<file path="src/rtl/rr_arb_pkg.sv">
// rtl/rr_arb_pkg.sv - shared state encoding and sizing constants for the round-robin arbiter
package rr_arb_pkg;

    typedef enum logic {
        IDLE = 1'b0,
        BUSY = 1'b1
    } state_t;

    localparam int N_REQ       = 4;
    localparam int IDX_W       = 2;
    localparam int TIMEOUT_DEF = 15;

endpackage

</file>
<file path="src/rtl/rr_arbiter4_if.sv">
// rtl/rr_arbiter4_if.sv - requester/grant bundle between requesters (master) and the arbiter (slave)
interface rr_arbiter4_if #(
    parameter int N  = 4,
    parameter int IW = 2
);
    logic [N-1:0]  req;
    logic          done;
    logic [N-1:0]  gnt;
    logic          gnt_valid;
    logic [IW-1:0] gnt_id;
    logic          timeout_o;

    modport master (
        output req, done,
        input  gnt, gnt_valid, gnt_id, timeout_o
    );

    modport slave (
        input  req, done,
        output gnt, gnt_valid, gnt_id, timeout_o
    );
endinterface

</file>
<file path="src/rtl/rr_pick.sv">
// rtl/rr_pick.sv - combinational round-robin pick: first request at or above ptr, else lowest request
module rr_pick
    import rr_arb_pkg::*;
#(
    parameter int N  = N_REQ,
    parameter int IW = IDX_W
) (
    input  logic [N-1:0]  req,
    input  logic [IW-1:0] ptr,
    output logic [N-1:0]  sel,
    output logic [IW-1:0] idx,
    output logic          any
);
    logic [N-1:0] below;
    logic [N-1:0] masked;
    logic [N-1:0] cand;

    always_comb begin
        below  = (N'(1) << ptr) - N'(1);
        masked = req & ~below;
        cand   = (masked != '0) ? masked : req;
        // x & -x isolates the lowest set bit
        sel    = cand & (~cand + N'(1));
        any    = |req;
        idx    = '0;
        for (int i = 0; i < N; i++) begin
            if (sel[i]) idx = IW'(i);
        end
    end
endmodule

</file>
<file path="src/rtl/rr_arbiter4.sv">
// rtl/rr_arbiter4.sv - registered round-robin arbiter with grant hold; ARB_TIMEOUT_EN bounds grant length
module rr_arbiter4
    import rr_arb_pkg::*;
#(
    parameter int N       = N_REQ,
    parameter int IW      = IDX_W,
    parameter int TIMEOUT = TIMEOUT_DEF
) (
    input  logic clk,
    input  logic rst,
    rr_arbiter4_if.slave bus
);
    state_t        state, state_nxt;
    logic [IW-1:0] ptr, ptr_nxt;
    logic [N-1:0]  gnt, gnt_nxt;
    logic          gnt_valid, gnt_valid_nxt;
    logic [IW-1:0] gnt_id, gnt_id_nxt;
    logic          timeout_q, timeout_nxt;

    logic [N-1:0]  pick_sel;
    logic [IW-1:0] pick_idx;
    logic          pick_any;
    logic          rel_req;
    logic          to_force;

    rr_pick #(.N(N), .IW(IW)) u_pick (
        .req (bus.req),
        .ptr (ptr),
        .sel (pick_sel),
        .idx (pick_idx),
        .any (pick_any)
    );

    assign rel_req = bus.done | ~bus.req[gnt_id];

`ifdef ARB_TIMEOUT_EN
    localparam int CW = $clog2(TIMEOUT + 1);
    logic [CW-1:0] hold_cnt;

    // Held at zero while idle so it reads 0 on the first BUSY cycle
    always_ff @(posedge clk or posedge rst) begin
        if (rst)                hold_cnt <= '0;
        else if (state == IDLE) hold_cnt <= '0;
        else                    hold_cnt <= hold_cnt + CW'(1);
    end

    assign to_force = (state == BUSY) && !rel_req && (hold_cnt == CW'(TIMEOUT - 1));
`else
    assign to_force = 1'b0;
`endif

    always_comb begin
        state_nxt     = state;
        ptr_nxt       = ptr;
        gnt_nxt       = gnt;
        gnt_valid_nxt = gnt_valid;
        gnt_id_nxt    = gnt_id;
        timeout_nxt   = 1'b0;
        case (state)
            IDLE: begin
                if (pick_any) begin
                    gnt_nxt       = pick_sel;
                    gnt_id_nxt    = pick_idx;
                    gnt_valid_nxt = 1'b1;
                    state_nxt     = BUSY;
                end
            end
            BUSY: begin
                if (rel_req || to_force) begin
                    gnt_nxt       = '0;
                    gnt_valid_nxt = 1'b0;
                    ptr_nxt       = gnt_id + IW'(1);
                    timeout_nxt   = to_force;
                    state_nxt     = IDLE;
                end
            end
            default: state_nxt = IDLE;
        endcase
    end

    always_ff @(posedge clk or posedge rst) begin
        if (rst) begin
            state     <= IDLE;
            ptr       <= '0;
            gnt       <= '0;
            gnt_valid <= 1'b0;
            gnt_id    <= '0;
            timeout_q <= 1'b0;
        end else begin
            state     <= state_nxt;
            ptr       <= ptr_nxt;
            gnt       <= gnt_nxt;
            gnt_valid <= gnt_valid_nxt;
            gnt_id    <= gnt_id_nxt;
            timeout_q <= timeout_nxt;
        end
    end

    assign bus.gnt       = gnt;
    assign bus.gnt_valid = gnt_valid;
    assign bus.gnt_id    = gnt_id;
    assign bus.timeout_o = timeout_q;
endmodule
</file>
<file path="src/flat_wrapper.sv">
// flat-port wrapper written by rule: the top's interface ports become plain ports
module rr_arbiter4_flat import rr_arb_pkg::*;
#(
    parameter int N       = N_REQ,
    parameter int IW      = IDX_W,
    parameter int TIMEOUT = TIMEOUT_DEF
)
  (clk, rst, bus_req, bus_done, bus_gnt, bus_gnt_valid, bus_gnt_id, bus_timeout_o);
  rr_arbiter4_if #(.N(N), .IW(IW)) bus_i ();
  input  logic clk;
  input  logic rst;
  input wire logic [$bits(bus_i.req)-1:0] bus_req;
  input wire logic [$bits(bus_i.done)-1:0] bus_done;
  output wire logic [$bits(bus_i.gnt)-1:0] bus_gnt;
  output wire logic [$bits(bus_i.gnt_valid)-1:0] bus_gnt_valid;
  output wire logic [$bits(bus_i.gnt_id)-1:0] bus_gnt_id;
  output wire logic [$bits(bus_i.timeout_o)-1:0] bus_timeout_o;
  assign bus_i.req = bus_req;
  assign bus_i.done = bus_done;
  assign bus_gnt = bus_i.gnt;
  assign bus_gnt_valid = bus_i.gnt_valid;
  assign bus_gnt_id = bus_i.gnt_id;
  assign bus_timeout_o = bus_i.timeout_o;
  rr_arbiter4 #(.N(N), .IW(IW), .TIMEOUT(TIMEOUT)) u_core (.clk(clk), .rst(rst), .bus(bus_i));
endmodule
</file>
<file path="config.mk">
export PLATFORM = asap7
export DESIGN_NAME = rr_arbiter4_flat
export DESIGN_NICKNAME = d
export VERILOG_FILES = /design/src/rtl/rr_arb_pkg.sv /design/src/rtl/rr_arbiter4_if.sv /design/src/rtl/rr_pick.sv /design/src/rtl/rr_arbiter4.sv /design/src/flat_wrapper.sv
export SDC_FILE = /design/constraint.sdc
export NUM_CORES = 1
export LEC_CHECK = 0
export BUFFER_PORTS_ARGS = -buffer_cell BUFx4_ASAP7_75t_R
export CORE_MARGIN = 1
export CORE_UTILIZATION = 53
export CORNER = TC
export DETAILED_ROUTE_END_ITERATION = 16
export GPL_ROUTABILITY_DRIVEN = 1
export PLACE_DENSITY = 0.79
export SLEW_MARGIN = 20
export SYNTH_ARGS = -nofsm -noshare
export SYNTH_HDL_FRONTEND = slang
export SYNTH_SLANG_ARGS = --single-unit
</file>
<file path="constraint.sdc">
# times in ps, capacitances in fF
create_clock -name clk -period 290 [get_ports clk]
set_input_delay 14.5 -clock clk [delete_from_list [all_inputs] [get_ports clk]]
set_output_delay 14.5 -clock clk [all_outputs]
set_load 2 [all_outputs]
</file>
==> flow_summary.ini <==
[setup_path]
ff2ff_setup_slack_ps = 44
path_buf_inv = 1
cpLargestDelayFamily = flip-flops
worstPathArrival_ps = 269
crit_slowest_cell = DFFASRHQNx1
end_kind = register
reg2reg_from = u_core.ptr[1]
worstPathCellList = INVx1 > AO21x1 > AO21x1 > AND5x1 > AO21x1
reg2reg_depth = 5
critPathMaxStageDelay_ps = 80
reg2reg_to = u_core.bus.gnt_id[1]
path_max_fanout = 5
crit_type = register to register
start_kind = register
cp.required_ps = 313
path_common_cell = AO21x1

[min_path]
holdCritPathClass = input pin to asynchronous set/reset pin

[cells_and_area]
nNetsFinal = 104
diodes = 0
drive_gt1_frac = 0.3474
area.growth.synth_to_final_pct = 25.39
layout_common_cells = 13 x INVx1, 13 x BUFx4, 10 x DFFASRHQNx1, 10 x TIEHIx1, 9 x AO21x1
design_area_um2 = 11.74

[die]
ioPinCount = 15
num_rows = 15
die_w_um = 6.202
start_util = 0.5558
die_h_um = 6.202
core-area_um2 = 16.84
die-area_um2 = 38.46

[run]
maxCapViolations = 0

[sta]
max_freq_mhz = 4061
tightest_slew_ps = 81.56
fin_crit_ps = 246.2
rsz0062_at_grt = false
relSlewSlack = 0.7451
finalSetupViolations = 0
slew_viol_final = 0
finalHoldViolCount = 0
finalClockSkew_ps = 2.067
period_share = 0.8491
finalSetupTns_ps = 0

[synth]
syn-cell-area_um2 = 9.360
synth.avg_cell_area_um2 = 0.1282
netlist_instances = 73
yosysUniqueCellTypes = 27
yosysSeqAreaShare = 0.4050
ys_warn_count = 1
yosys_register_bits = 10

[drt]
totalWireLength_um = 155
avgViaCountPerCell = 5.360
wl_m2_um = 56
ant_nets = 0
firstDrtPassIters = 3
wl_per_cell_um = 1.240
routed-wl-m3_um = 71
via_count = 670
drcViolationCount = 0
dr_wl_m4_um = 19
drtIter0Drc = 8

[clock_network]
htreeDepth = 1
cts_tree = done
clockBufferDepth = 2
cts-root-buf = BUFx2
clk_pin_slew_ps = 17
clock_sinks = 10
clock_latency_ps = 38
cts_buffers = 3

[power]
peakVddDrop_mv = 6.574
power_density_nw_per_um2 = 21370
leakage_nw = 7.815

[global_route]
grt_first_pass_wirelength_um = 249
overflow = 0
grt_pass1_vias = 598
grt_usage = 0.05389
grt_max_degree = 11

[placement]
place_congestion = 0.4863
placed_area_um2 = 11.45
place_hpwl_um = 128.6
portBuffers = 13

[status]
outcome = completed
==> logic make-up after synthesis <==
kind of cell,count (synthesis),share of synthesized area
DFF,10,0.4050
other,2,0.009346
xor gates and xnor gates,1,0.01713
AOI/OAI and AO/OA,20,0.2212
and+or+nand+nor,22,0.2259
buffers and inverters,18,0.1215
==> cell type report <==
| class | count | area [µm²] |
|---|---|---|
| Multi-Input combinational cell | 43 | 4.345 |
| Tie cell | 11 | 0.4811 |
| Sequential cell | 10 | 3.791 |
| Timing Repair Buffer | 14 | 1.400 |
| Clock buffer | 3 | 0.2187 |
| Inverter | 14 | 0.6269 |
| Fill cell | 100 | 5.103 |
| Tap cell | 30 | 0.8748 |
==> cell usage after synthesis (all sizes together) <==
cell | instances | area [µm²]
OA21 | 2 | 0.2041
AND4 | 2 | 0.2187
TIELO | 1 | 0.04374
BUF | 4 | 0.5103
AND5 | 1 | 0.1166
AO21 | 12 | 1.094
XOR2 | 1 | 0.1604
AND3 | 2 | 0.1750
NAND2 | 5 | 0.4374
AO32 | 1 | 0.1166
NOR2 | 2 | 0.1750
INV | 14 | 0.6269
OR3 | 3 | 0.2624
AND2 | 5 | 0.5540
OR2 | 2 | 0.1750
TIEHI | 1 | 0.04374
DFFASRHQN | 10 | 3.791
AO22 | 1 | 0.1312
OAI21 | 1 | 0.1166
AO221 | 1 | 0.1458
OA22 | 1 | 0.1458
AOI21 | 1 | 0.1166
==> sequential cells by signal, summed over array words and instances, names as in the netlist <==
signal                cells
u_core.ptr                2
u_core.bus.gnt            4
u_core.bus.gnt_valid      1
u_core.bus.gnt_id         2
u_core.state              1
==> worst register-to-register path: cells and delay by family (launching register included) <==
kind,cells,stage delay [ps]
compound gates,3,71
buf+inv,1,36
simple gates,1,45
flops,1,80
==> worst max-delay path by stage <==
stage                        startpoint  cells past startpoint  slack [ps]                    to
after global routing      u_core.ptr[1]                      5          37  u_core.bus.gnt_id[1]
after CTS                 u_core.ptr[1]                      5          45  u_core.bus.gnt_id[1]
final                     u_core.ptr[1]                      5          44  u_core.bus.gnt_id[1]
after floorplan           u_core.ptr[1]                      5          60  u_core.bus.gnt_id[1]
after global placement    u_core.ptr[1]                      5          46  u_core.bus.gnt_id[1]
after detailed placement  u_core.ptr[1]                      5          46  u_core.bus.gnt_id[1]
==> metrics by stage <==
stage | utilization | power [mW] | setup WS, ps | hold WS, ps | std cells
2_1_floorplan | - | 0.2053 | 59.93 | 14.09 | 82
3_3_place_gp | 0.6797 | 0.2277 | 45.81 | 42.82 | 121
3_5_place_dp | 0.6797 | 0.2288 | 45.54 | 43.40 | 121
4_1_cts | 0.6970 | 0.2516 | 44.76 | 16.46 | 125
5_1_grt | 0.6970 | 0.2590 | 36.88 | 18.65 | 125
6_report | 0.6970 | 0.2508 | 43.76 | 15.78 | 125
==> layer usage <==
| metal | vias up | part of all wire | track usage |
|---|---|---|---|
| M7 | - | 0 | 0 |
| M6 | 0 | 0 | 0 |
| M3 | 48 | 0.46 | 0.1008 |
| M5 | 0 | 0.052 | 0.02401 |
| M1 | 270 | - | - |
| M4 | 7 | 0.12 | 0.01639 |
| M2 | 345 | 0.36 | 0.1245 |
==> where the power goes <==
group	total (mW)	switching, mW	leakage [nW]	internal, mW
Combinational	0.138	0.0598	5.91	0.0784
Sequential	0.0897	0.0219	1.70	0.0678
Clock	0.0228	0.0122	0.205	0.0106
==> what timing repair did <==
action	CTS	global route
setup buffers	0	0
hold buffers	1	0
hold endpoints to repair	5	0
gates resized for setup	0	0
Power figures use the tool's default switching activity.
